`config.mk`:
```
export PLATFORM = ihp-sg13g2
export DESIGN_NAME = load_store_unit
export DESIGN_NICKNAME = d
export VERILOG_FILES = /design/src/rtl/lsu_pkg.sv /design/src/rtl/lsu_data_align.sv /design/src/rtl/load_store_unit.sv
export SDC_FILE = /design/constraint.sdc
export NUM_CORES = 1
export LEC_CHECK = 0
export BUFFER_PORTS_ARGS = -buffer_cell sg13g2_buf_2
export CORE_AREA = 24 24 153 105
export CTS_CLUSTER_DIAMETER = 200
export CTS_CLUSTER_SIZE = 7
export DETAILED_ROUTE_END_ITERATION = 6
export DIE_AREA = 0 0 177 129
export PLACE_DENSITY = 0.92
export SLEW_MARGIN = 25
export SYNTH_ARGS = -nofsm -noshare
export SYNTH_HDL_FRONTEND = slang
export SYNTH_SLANG_ARGS = --single-unit
```
`constraint.sdc`:
```
create_clock -name Clock -period 2.5 [get_ports Clock]
set_input_delay 0.5 -clock Clock [delete_from_list [all_inputs] [get_ports Clock]]
set_output_delay 0.5 -clock Clock [all_outputs]
set_load 0.1 [all_outputs]
```
`src/rtl/lsu_pkg.sv`:
```
// Purpose: shared types and constants for the load/store unit.
// Latency: n/a (types only).
// Backpressure: n/a.
package lsu_pkg;

  // Default data-memory size in bytes.
  localparam int LSU_MEM_BYTES_DEFAULT = 128;

  // Controller states.
  typedef enum logic [1:0] {
    IDLE      = 2'd0,
    ACCESS    = 2'd1,
    RMW_WRITE = 2'd2,
    RESP      = 2'd3
  } lsu_state_e;

  // Access type: bit 1 = store, bit 0 = byte access.
  typedef enum logic [1:0] {
    ACC_LOAD_WORD  = 2'b00,
    ACC_LOAD_BYTE  = 2'b01,
    ACC_STORE_WORD = 2'b10,
    ACC_STORE_BYTE = 2'b11
  } lsu_acc_e;

  // Build the access type from the request direction and size bits.
  function automatic lsu_acc_e acc_encode(input logic is_write, input logic is_byte);
    return lsu_acc_e'({is_write, is_byte});
  endfunction

endpackage

```
`src/rtl/lsu_data_align.sv`:
```
// Purpose: byte extract/extend for loads and byte merge for read-modify-write stores.
// Latency: combinational.
// Backpressure: none.
module lsu_data_align
  import lsu_pkg::*;
(
  input  logic [15:0] word_in,
  input  logic        is_signed,
  input  logic [7:0]  store_byte,
  output logic [15:0] load_byte_ext,
  output logic [15:0] merged_word
);

  // Big-endian memory word: byte[addr] lives in [15:8], byte[addr+1] in [7:0].
  always_comb begin
    load_byte_ext = {{8{is_signed & word_in[15]}}, word_in[15:8]};
    merged_word   = {store_byte, word_in[7:0]};
  end

endmodule

```
`src/rtl/load_store_unit.sv`:
```
// Purpose: single-outstanding load/store unit for a 16-bit big-endian data memory; macro LSU_ALIGN_CHECK_EN faults odd word addresses.
// Latency: fault 1 cycle, word load/store and byte load 2 cycles, byte store (read-modify-write) 3 cycles.
// Backpressure: ReqReady only in IDLE; the response is a one-cycle pulse with no backpressure.
module load_store_unit
  import lsu_pkg::*;
#(
  parameter int MEM_BYTES = LSU_MEM_BYTES_DEFAULT
) (
  input  logic        Clock,
  input  logic        Reset_n,
  input  logic        ReqValid,
  output logic        ReqReady,
  input  logic        ReqWrite,
  input  logic        ReqByte,
  input  logic        ReqSigned,
  input  logic [15:0] ReqAddr,
  input  logic [15:0] ReqWData,
  output logic        RspValid,
  output logic [15:0] RspData,
  output logic        RspFault,
  output logic [15:0] MemAddress,
  output logic [15:0] MemWriteData,
  output logic        MemWrite,
  output logic        MemRead,
  input  logic [15:0] MemReadData
);

  lsu_state_e  state_q, state_d;
  lsu_acc_e    acc_q, acc_d;
  logic        signed_q, signed_d;
  logic [15:0] addr_q, addr_d;
  logic [15:0] wdata_q, wdata_d;
  logic [15:0] cap_q, cap_d;
  logic [15:0] rsp_data_q, rsp_data_d;
  logic        rsp_vld_q, rsp_vld_d;
  logic        rsp_fault_q, rsp_fault_d;

  logic [31:0] req_addr_ext;
  logic        req_fault;
  logic [15:0] align_word;
  logic [15:0] load_byte_ext;
  logic [15:0] merged_word;

  // Range check (the memory always touches addr and addr+1), plus optional alignment check.
  always_comb begin
    req_addr_ext = {16'd0, ReqAddr};
    req_fault    = (req_addr_ext > 32'(MEM_BYTES - 2));
`ifdef LSU_ALIGN_CHECK_EN
    if (!ReqByte && ReqAddr[0]) begin
      req_fault = 1'b1;
    end
`endif
  end

  // Live read data during ACCESS, captured word afterwards for the merge.
  always_comb begin
    align_word = (state_q == ACCESS) ? MemReadData : cap_q;
  end

  lsu_data_align u_align (
    .word_in       (align_word),
    .is_signed     (signed_q),
    .store_byte    (wdata_q[7:0]),
    .load_byte_ext (load_byte_ext),
    .merged_word   (merged_word)
  );

  // Next-state and next-response computation.
  always_comb begin
    state_d     = state_q;
    acc_d       = acc_q;
    signed_d    = signed_q;
    addr_d      = addr_q;
    wdata_d     = wdata_q;
    cap_d       = cap_q;
    rsp_data_d  = 16'd0;
    rsp_vld_d   = 1'b0;
    rsp_fault_d = 1'b0;
    case (state_q)
      IDLE: begin
        if (ReqValid) begin
          acc_d    = acc_encode(ReqWrite, ReqByte);
          signed_d = ReqSigned;
          addr_d   = ReqAddr;
          wdata_d  = ReqWData;
          if (req_fault) begin
            state_d     = RESP;
            rsp_vld_d   = 1'b1;
            rsp_fault_d = 1'b1;
          end else begin
            state_d = ACCESS;
          end
        end
      end
      ACCESS: begin
        cap_d = MemReadData;
        case (acc_q)
          ACC_LOAD_WORD: begin
            state_d    = RESP;
            rsp_vld_d  = 1'b1;
            rsp_data_d = MemReadData;
          end
          ACC_LOAD_BYTE: begin
            state_d    = RESP;
            rsp_vld_d  = 1'b1;
            rsp_data_d = load_byte_ext;
          end
          ACC_STORE_WORD: begin
            state_d   = RESP;
            rsp_vld_d = 1'b1;
          end
          default: begin
            state_d = RMW_WRITE;
          end
        endcase
      end
      RMW_WRITE: begin
        state_d   = RESP;
        rsp_vld_d = 1'b1;
      end
      default: begin
        state_d = IDLE;
      end
    endcase
  end

  // All controller state and registered response outputs.
  always_ff @(posedge Clock or negedge Reset_n) begin
    if (!Reset_n) begin
      state_q     <= IDLE;
      acc_q       <= ACC_LOAD_WORD;
      signed_q    <= 1'b0;
      addr_q      <= 16'd0;
      wdata_q     <= 16'd0;
      cap_q       <= 16'd0;
      rsp_data_q  <= 16'd0;
      rsp_vld_q   <= 1'b0;
      rsp_fault_q <= 1'b0;
    end else begin
      state_q     <= state_d;
      acc_q       <= acc_d;
      signed_q    <= signed_d;
      addr_q      <= addr_d;
      wdata_q     <= wdata_d;
      cap_q       <= cap_d;
      rsp_data_q  <= rsp_data_d;
      rsp_vld_q   <= rsp_vld_d;
      rsp_fault_q <= rsp_fault_d;
    end
  end

  // Memory strobes and data decoded from the current state so reset kills them at once.
  always_comb begin
    ReqReady     = (state_q == IDLE);
    MemRead      = (state_q == ACCESS) && (acc_q != ACC_STORE_WORD);
    MemWrite     = ((state_q == ACCESS) && (acc_q == ACC_STORE_WORD)) || (state_q == RMW_WRITE);
    MemAddress   = (state_q == IDLE) ? 16'd0 : addr_q;
    MemWriteData = 16'd0;
    if (state_q == RMW_WRITE) begin
      MemWriteData = merged_word;
    end else if ((state_q == ACCESS) && (acc_q == ACC_STORE_WORD)) begin
      MemWriteData = wdata_q;
    end
    RspValid = rsp_vld_q;
    RspData  = rsp_data_q;
    RspFault = rsp_fault_q;
  end

endmodule

```
* After elaboration in Yosys (flattened, before gate mapping)
Index checks and enable logic that the tools add are counted.
W data, S select, Z words.
** Word-level totals
- Flip-flop bits (word level) :: 71
- Input port bits :: 54
- Output and inout port bits :: 53
** Operators by class
- Order comparisons :: 1
- Equality and inequality tests :: 6
- Mux-type cells :: 15
- Bitwise gates (word level) :: 1
- Reduce and logical (&&, ||, !) cells :: 7
** Operators by type and width (count)
- $mux W16 :: 5
- $pmux W16 S2 :: 1
- $gt A16 B7 Y1 const B :: 1
- $pmux W2 S3 :: 1
- $mux W1 :: 5
- $eq A2 B1 Y1 const B :: 2
- $eq A2 B2 Y1 const B :: 2
- $logic_not A2 Y1 :: 2
- $mux W2 :: 2
- $ne A2 B2 Y1 const B :: 2
- $pmux W1 S3 :: 1
- $reduce_or A3 Y1 :: 1
- $logic_and A1 B1 Y1 :: 2
- $reduce_and A2 Y1 :: 1
- $and A1 B1 Y1 :: 1
- $logic_or A1 B1 Y1 :: 1

* Depth between registers and ports, before layout
Gate-level depths: netlist of run 1.
- Word-level depth :: 5
- Mapped depth :: 7
- Gate-level depth less buffers :: 4

* By module
From an unflattened synthesis of run 1, not the netlist that was laid out.
** Unflattened totals
- Cell total of the unflattened synthesis :: 289
- Area, all modules :: 6100.0 um^2
** By module, submodules not included
- load_store_unit :: instances 1, cells an instance 257, area each 5866.0 um^2, sequential area each 3478.2 um^2
- lsu_data_align :: instances 1, cells an instance 32, area each 234.1 um^2, sequential area each 0.0 um^2

* Worst setup path before layout of run 1
No wires, ideal clock.
- Path type :: register -> output
- Start :: register state_q[1]
- End :: output port MemRead
- Arrival time :: 1.108 ns
- Required time :: 2.000 ns
- Setup slack :: 0.892 ns
- Cell stages (with the launch flop) :: 5
- Path through :: dfrbpq_1 -> nand2b_2 -> buf_8 -> buf_2 -> nor2_1
** On the way
- Longest elaborated chain between the ends :: 2
** Ends and longest elaborated chain
- start, declared :: RTL line load_store_unit.sv:28 : lsu_state_e state_q, state_d;
- start signal, assigned :: RTL line load_store_unit.sv:140 : state_q <= state_d;
- $eq A2 B1 Y1 :: RTL line load_store_unit.sv:155 : MemRead = (state_q == ACCESS) && (acc_q != ACC_STORE_WORD);
- $logic_and A1 B1 Y1 :: RTL line load_store_unit.sv:155
- end, declared :: RTL line load_store_unit.sv:24 : output logic MemRead,
Every way passes these cells.

* Worst setup path after layout of run 1
- Start :: register acc_q[1]
- End :: output port MemWriteData[13]
** On the way
- Longest elaborated chain between the ends :: 4
** Ends and longest elaborated chain
- start, declared :: RTL line load_store_unit.sv:29 : lsu_acc_e acc_q, acc_d;
- start signal, assigned :: RTL line load_store_unit.sv:131 : acc_q <= ACC_LOAD_WORD;
- start signal, assigned :: RTL line load_store_unit.sv:141 : acc_q <= acc_d;
- $eq A2 B2 Y1 :: RTL line load_store_unit.sv:161 : end else if ((state_q == ACCESS) && (acc_q == ACC_STORE_WORD)) begin
- $logic_and A1 B1 Y1 :: RTL line load_store_unit.sv:161
- $mux W16 :: RTL line load_store_unit.sv:161
- $mux W16 :: RTL line load_store_unit.sv:159 : if (state_q == RMW_WRITE) begin
- end, declared :: RTL line load_store_unit.sv:22 : output logic [15:0] MemWriteData,
Every way passes these cells.

==> results of run 1 <==
## Yosys cell counts (3+ instances only)
master	instances	share of area, %
buf_16	3	2.6
dfrbpq_1	63	59
nor2b_1	8	1.4
and2_1	32	5.5
buf_2	3	0.52
a21o_1	25	6.1
a21oi_1	11	1.9
buf_1	4	0.55
or2_1	3	0.52
nor2_1	9	1.2
buf_8	3	1.4
mux2_1	43	15
## worst paths after layout
kind / depth (start not counted) / startpoint / to / slack [ns]
max: 6 / acc_q[1] / MemWriteData[13] / 0.41
min: 1 / cap_q[3] / cap_q[3] / 0.32
max reg2reg: 7 / state_q[0] / wdata_q[4] / 0.97
min reg2reg: 1 / cap_q[3] / cap_q[3] / 0.32
max in group asynchronous: 4 / Reset_n / addr_q[0] / 1.46
min in group asynchronous: 1 / Reset_n / addr_q[7] / 0.42
## per-layer routing
layer,global-route usage (%),up-vias
Metal5,0,-
Metal4,0,0
Metal3,11.7,27
Metal2,16.5,922
Metal1,-,1092
## power by group through the flow
stage	Clock, mW	Sequential, mW	Combinational (mW)
finish	0.749	2.13	2.32
global route	0.807	2.16	2.43
global placement	0	2.12	2.29
floorplan	0	2.30	1.75
detailed placement	0	2.14	2.33
CTS	0.762	2.13	2.34
## area by class of cell
cell class	instances	share of cell area (%)
timing repair buffer	129	17.4
inverter	2	0.363
clock inverter	1	0.0838
sequential	63	47.5
multi-input combinational	147	28.6
clock buffer	17	6.03
## critical path, delay by kind of cell (launching register included)
family | cells | cell delay (ns)
flip-flops | 1 | 0.24
AND/OR/NAND/NOR | 2 | 0.29
AO/OA/AOI/OAI | 1 | 0.14
buffers and inverters | 3 | 0.58
## sequential cells by signal, indices dropped and copies added, names as in the netlist
name	flops
acc_q	2
RspData	16
signed_q	1
cap_q	8
wdata_q	16
RspValid	1
state_q	2
RspFault	1
addr_q	16
## cells by family after synthesis
logic type | share of synthesized area (%)
compound gates | 8.53
simple gates | 12.1
mux | 14.9
flops | 59.0
buf+inv | 5.48
==> metrics.txt, run 1 <==
DR vias/cell=5.69; Placement Rows=20; 1st-iter DRT viols=133; Setup WS post-layout=0.408 ns; share of cells above drive strength 1=36.5%; Max stage delay on crit path=0.24 ns; port bufs=106; first-pass GRT wire length=16500 um; area occupied by multi-input gates=0.00186 mm2; final core occ=66.8%; Net Sw Frac=40.5%; clock skew=0.00216 ns; Combinational Power Share=44.7%; H-tree levels=4; number of gates resized after cts=0; internal power=3.09 mW; vias in the first global route=2272; setup_tns=0 ns; failing checks=fanout limit; Metal2 WL=5940 um; worst skew pair latency=0.33 ns; CP required=2.00 ns; Core Area=0.00973 mm2; Crit-path slowest cell=dfrbpq_1; Final min period=2.09 ns; initial antenna violation count=0; Clock transition at path regs=0.03 ns; clk sinks=63; NetSw=2.10 mW; Yosys warning total=1; Initial Utilization=53.8%; clock power share=14.4%; NumNets Final=414; # placed instances=341; max layer used=Metal4; Final ANT Viol Nets=0; final wirelength=11400 um; Most used DFF post-synth=dfrbpq_1; Critical Path End Type=output port; Final Instance Area=0.00650 mm2; DR WL Metal4=114 um; post-synthesis sequential area ratio=59.0%; Cell Area, Synth=0.00523 mm2; max-fanout violation count=1; crit path max fanout=8; Slew @ Worst Pin=0.393 ns; post-place instance area=0.00610 mm2; crit-path cells=nor2b_1 -> nor2b_2 -> buf_1 -> buf_1 -> a21o_1 -> buf_2; Pre-Repair DR Iteration Count=4; worst hold slack=0.315 ns; FF+latch count, synth=63; CTS hold repair buffers=0; Setup WS pre-CTS=0.759 ns; hpwl dp=9320 um; RSZ-0062 raised after global routing=no; syn_area_per_cell=23.3 um2; commonest non-fill, non-tap cell in the layout=buf_2; Hold Violations, Final=0; FILL cells=459; I/O pin cnt=107; tapcell count=0; post-route insts no fill=359; Most common cell on crit path=buf_1; DR WL/cell=31.8 um; fmax=478 MHz; pin count of the biggest net entering global routing=17; Max IR drop VDD=11.1 mV; final setup fails=0; status=finished, violations left; Relative slew margins=84.3%; WS Path Type=reg2out; HP Class=reg2reg; total track usage=6.89%; cells after synthesis=225; commonest non-fill, non-tap cells in the layout=107 x buf_2, 63 x dfrbpq_1, 43 x mux2_1; Metal3 WL=5370 um; Synth cell types=27; sequential power share=40.9%; Worst Path Arrival=1.59 ns; Max Slew Vio Count=0; Synth-to-Final Area Change=24.2%; syn nets=279; RD Place Congestion=0.576; CTS tree=built; GRT Residual Overflow=0; FF/Latch Area=0.00309 mm2; Num CTS Buffers=17; part of the cycle the worst path needs=83.7%; DR DRC count=0; die height=129 um; Die ar.=0.0228 mm2; root buffer cell=buf_4; max_cap viols=0; Clock Tree Buf Depth=2; post-CTS setup repair buffer count=0; ANT cells=0; Leak Pwr=254 nW; Setup crit start kind=flip-flop; Tot Pwr=5.20 mW; pwr dens=800 mW/mm2; Vias=2041; Die X=177 um
(Power assumes the default switching activity.)
==> inputs of run 2 (changes only) <==
--- a/config.mk
+++ b/config.mk
@@ -6,12 +6,12 @@
 export NUM_CORES = 1
 export LEC_CHECK = 0
 export BUFFER_PORTS_ARGS = -buffer_cell sg13g2_buf_2
-export CORE_AREA = 24 24 153 105
+export CORE_AREA = 24 24 158 108
 export CTS_CLUSTER_DIAMETER = 200
 export CTS_CLUSTER_SIZE = 7
 export DETAILED_ROUTE_END_ITERATION = 6
-export DIE_AREA = 0 0 177 129
-export PLACE_DENSITY = 0.92
+export DIE_AREA = 0 0 182 132
+export PLACE_DENSITY = 0.86
 export SLEW_MARGIN = 25
 export SYNTH_ARGS = -nofsm -noshare
 export SYNTH_HDL_FRONTEND = slang
==> constraint.sdc (replaced) <==
create_clock -name Clock -period 2 [get_ports Clock]
set_input_delay 0.4 -clock Clock [delete_from_list [all_inputs] [get_ports Clock]]
set_output_delay 0.4 -clock Clock [all_outputs]
set_load 0.1 [all_outputs]
==> run 2 against run 1 <==
Net effect: the flow still finishes with violations (fanout limit); global-route usage shrank 0.63 points; core utilization is 5.5 points lower; die area increased by 5.2%; setup slack worse by 0.26 ns; clock-buffer cell count unchanged; cell count rose by 0.84%; sequential power increased by 24%; sequential share of layout area fell by 0.15 points; critical path type unchanged; critical endpoint is now MemWriteData[12]; highest routed layer unchanged.
==> metrics.txt, run 2 (synthesis results as in run 1) <==
status=finished, violations left; failing checks=fanout limit; clk sinks=63; fmax=540 MHz; NumNets Final=417; sequential power share=41.0%; pin count of the biggest net entering global routing=17; root buffer cell=buf_4; Critical R2R Launch=state_q[0]; number of gates resized after cts=0; GRT Residual Overflow=0; RSZ-0062 raised after global routing=no; Max Slew Vio Count=0; Die ar.=0.0240 mm2; hold path cells=3; ANT cells=0; Combinational Power Share=44.6%; DR WL/cell=30.6 um; clock skew=0.00563 ns; Pre-Repair DR Iteration Count=4; post-CTS setup repair buffer count=0; max-fanout violation count=1; pwr dens=993 mW/mm2; Die X=182 um; WS Path Type=reg2out; CTS hold repair buffers=0; Vias=2031; Setup WS post-layout=0.148 ns; Setup crit start kind=flip-flop; 1st-iter DRT viols=92; Leak Pwr=307 nW; final wirelength=11100 um; final core occ=61.3%; die height=132 um; Setup WS pre-CTS=0.495 ns; Clock transition at path regs=0.03 ns; Tot Pwr=6.47 mW; worst setup path start=acc_q[1]; Relative slew margins=85.9%; clock power share=14.4%; Core Area=0.0106 mm2; DR vias/cell=5.61; tapcell count=0; worst skew pair latency=0.33 ns; share of cells above drive strength 1=35.9%; Placement Rows=21; internal power=3.86 mW; CTS tree=built; commonest non-fill, non-tap cells in the layout=106 x buf_2, 63 x dfrbpq_1, 43 x mux2_1; first-pass GRT wire length=16500 um; Synth-to-Final Area Change=24.5%; Final min period=1.85 ns; final setup fails=0; worst hold slack=0.257 ns; Clock Tree Buf Depth=2; Net Sw Frac=40.3%; Worst Path Arrival=1.45 ns; RD Place Congestion=0.575; initial antenna violation count=0; Final ANT Viol Nets=0; worst hold start=MemReadData[8]; I/O pin cnt=107; commonest non-fill, non-tap cell in the layout=buf_2; H-tree levels=4; r2r setup slk=0.64 ns; part of the cycle the worst path needs=92.6%; Num CTS Buffers=17; Worst Reg-to-Reg Cells=6; crit path max fanout=8; Hold Violations, Final=0; hpwl dp=9080 um; max_cap viols=0; port bufs=106; Initial Utilization=49.2%; setup_tns=0 ns; DR DRC count=0; Critical Path End Type=output port; CP required=1.60 ns; Max IR drop VDD=7.17 mV; total track usage=6.26%; NetSw=2.61 mW; Slew @ Worst Pin=0.354 ns; HP Class=in2reg; vias in the first global route=2300
## run 2: changes by cell type in the layout (fill, tap and decap cells not counted)
cell | before | now
buf_1 | 22 | 26
buf_2 | 107 | 106
## run 2: power by group through the flow
stage	clock, mW	combinational (mW)	sequential [mW]
6_report	0.933	2.89	2.65
5_1_grt	0.998	3.02	2.70
4_1_cts	0.942	2.91	2.66
3_5_place_dp	0	2.90	2.67
3_3_place_gp	0	2.86	2.66
2_1_floorplan	0	2.18	2.87
## run 2: final cells by class
class | count | area, um2
repair buffers | 132 | 1150
inverters | 2 | 23.6
flip-flops and latches | 63 | 3090
multi-input cells | 147 | 1860
fillers | 526 | 4110
clock inverters | 1 | 5.44
clock buffers | 17 | 392
## run 2: metrics by stage
step	instances	instance area, um2
global route	362	6520
floorplan	225	5230
CTS	362	6520
global placement	344	6120
detailed placement	344	6120
finish	362	6520
## run 2: path summary, 6_finish.rpt
| check | endpoint |
|---|---|
| worst min-delay path | RspData[0] |
| worst min register to register | addr_q[4] |
| worst max-delay path | MemWriteData[12] |
| worst max register to register | addr_q[13] |
| max in group asynchronous | wdata_q[14] |
| min in group asynchronous | addr_q[3] |
## run 2: worst max-delay path, cell delays in order, from the launching register on
cell and delay, ns:
dfrbpq_1 0.25, nor2b_1 0.16, nor2b_2 0.17, buf_1 0.18
a21o_1 0.15, buf_2 0.22
## run 2: per-layer routing
metal	GRT usage, %	routed length (um)	vias up
Metal2	13.8	5480	905
Metal3	11.5	5510	20
Metal1	-	-	1106
Metal5	0	0	-
Metal4	0	67	0
==> inputs of run 3 (changes only) <==
--- a/config.mk
+++ b/config.mk
@@ -7,7 +7,8 @@
 export LEC_CHECK = 0
 export BUFFER_PORTS_ARGS = -buffer_cell sg13g2_buf_2
 export CORE_AREA = 24 24 158 108
-export CTS_CLUSTER_DIAMETER = 200
+export CTS_BUF_LIST = sg13g2_buf_4 sg13g2_buf_8 sg13g2_buf_16
+export CTS_CLUSTER_DIAMETER = 40
 export CTS_CLUSTER_SIZE = 7
 export DETAILED_ROUTE_END_ITERATION = 6
 export DIE_AREA = 0 0 182 132
==> run 3 against run 2 <==
Net effect: the flow still finishes with violations (fanout limit); die area unchanged; worst hold slack worse by 0.12 ns; routed wire length up 3.4%; critical endpoint is now MemAddress[1]; sequential power about the same; critical path type unchanged; largest cell class unchanged; register-to-register slack about the same; global-route usage up 0.22 points; maximum frequency down 2.6%.
==> metrics.txt, run 3 (synthesis results as in run 1) <==
die height=132 um; worst skew pair latency=0.45 ns; Placement Rows=21; final setup fails=0; status=finished, violations left; part of the cycle the worst path needs=95.1%; share of cells above drive strength 1=36.6%; Slew @ Worst Pin=0.360 ns; Initial Utilization=49.2%; first-pass GRT wire length=17000 um; WS Path Type=reg2out; Critical Path End Type=output port; crit path max fanout=8; crit-path cells=or2_1 -> buf_1 -> and2_1 -> buf_2; Crit-path slowest cell=or2_1; port bufs=106; Metal2 WL=5800 um; Synth-to-Final Area Change=33.0%; HP Class=in2reg; CP required=1.60 ns; total track usage=6.48%; Max stage delay on crit path=0.26 ns; RSZ-0062 raised after global routing=no; Setup crit start kind=flip-flop; Die X=182 um; tapcell count=0; Setup WS pre-CTS=0.495 ns; Final ANT Viol Nets=0; CTS tree=built; Leak Pwr=297 nW; Final min period=1.90 ns; initial antenna violation count=0; pin count of the biggest net entering global routing=17; RD Place Congestion=0.575; max_cap viols=0; H-tree levels=4; GRT Residual Overflow=0; Worst Path Arrival=1.50 ns; vias in the first global route=2310; ANT cells=0; fmax=526 MHz; Max Slew Vio Count=0; Relative slew margins=85.6%; final wirelength=11400 um; DR DRC count=0; 1st-iter DRT viols=109; Hold Violations, Final=0; CTS hold repair buffers=0; DR WL/cell=31.5 um; Clock transition at path regs=0.03 ns; Core Area=0.0106 mm2; Die ar.=0.0240 mm2; Num CTS Buffers=17; Max IR drop VDD=8.48 mV; root buffer cell=buf_4; I/O pin cnt=107; DR WL Metal4=142 um; commonest non-fill, non-tap cell in the layout=buf_2; max-fanout violation count=1; setup_tns=0 ns; Pre-Repair DR Iteration Count=4; clock skew=0.00565 ns; Vias=2078; hpwl dp=9080 um; Clock Tree Buf Depth=2; pwr dens=1050 mW/mm2; worst hold slack=0.136 ns; clk sinks=63; NumNets Final=418; DR vias/cell=5.72; Metal3 WL=5500 um; Setup WS post-layout=0.0977 ns; failing checks=fanout limit; commonest non-fill, non-tap cells in the layout=93 x buf_2, 63 x dfrbpq_1, 43 x mux2_1
## run 3: final cells by class
cell class | instances | area, um2
timing repair buffer | 133 | 1240
clock inverter | 1 | 5.44
sequential | 63 | 3090
clock buffer | 17 | 740
fill | 473 | 3670
inverter | 2 | 23.6
multi-input combinational | 147 | 1860
## run 3: what timing repair did
action	CTS	global route
pin swaps	0	0
cloned	0	0
setup buffers	0	1
gates resized for setup	8	10
endpoints found under the setup margin	8	15
## run 3: power breakdown
part,internal [mW],switching (mW),total [mW]
sequential,2.44,0.208,2.65
combinational,0.883,2.09,2.97
clock,1.22,0.435,1.66
total,4.55,2.73,7.28
## run 3: final timing paths
kind / from / end / slack, ns / depth (start not counted)
hold reg to reg: addr_q[4] / addr_q[4] / 0.32 / 1
hold / removal: MemReadData[8] / RspData[0] / 0.14 / 3
setup / recovery: state_q[0] / MemAddress[1] / 0.1 / 4
setup reg to reg: state_q[0] / addr_q[13] / 0.65 / 6
min in group asynchronous: Reset_n / addr_q[5] / 0.19 / 1
max in group asynchronous: Reset_n / wdata_q[13] / 1.28 / 3
## run 3: per-layer routing
layer   share of wire, %  vias up  GRT usage, %
Metal4               1.2        0             0
Metal2                51      934          15.2
Metal3                48       36          11.2
Metal1                 -     1108             -
Metal5                 0        -             0
## run 3: per-stage QoR
step	instance area (um2)	power [mW]	utilization, %	std cells
final	6960	7.28	65.5	363
after global routing	6960	7.55	65.5	363
after CTS	6910	7.29	65.0	362
after detailed placement	6120	5.56	57.6	344
after global placement	6120	5.52	57.6	344
after floorplan	5230	5.05	-	225
## run 3: critical path, delay by kind of cell, from the launching register on
family | cells | cell delay, ns
simple gates | 2 | 0.39
buf+inv | 2 | 0.43
flops | 1 | 0.24
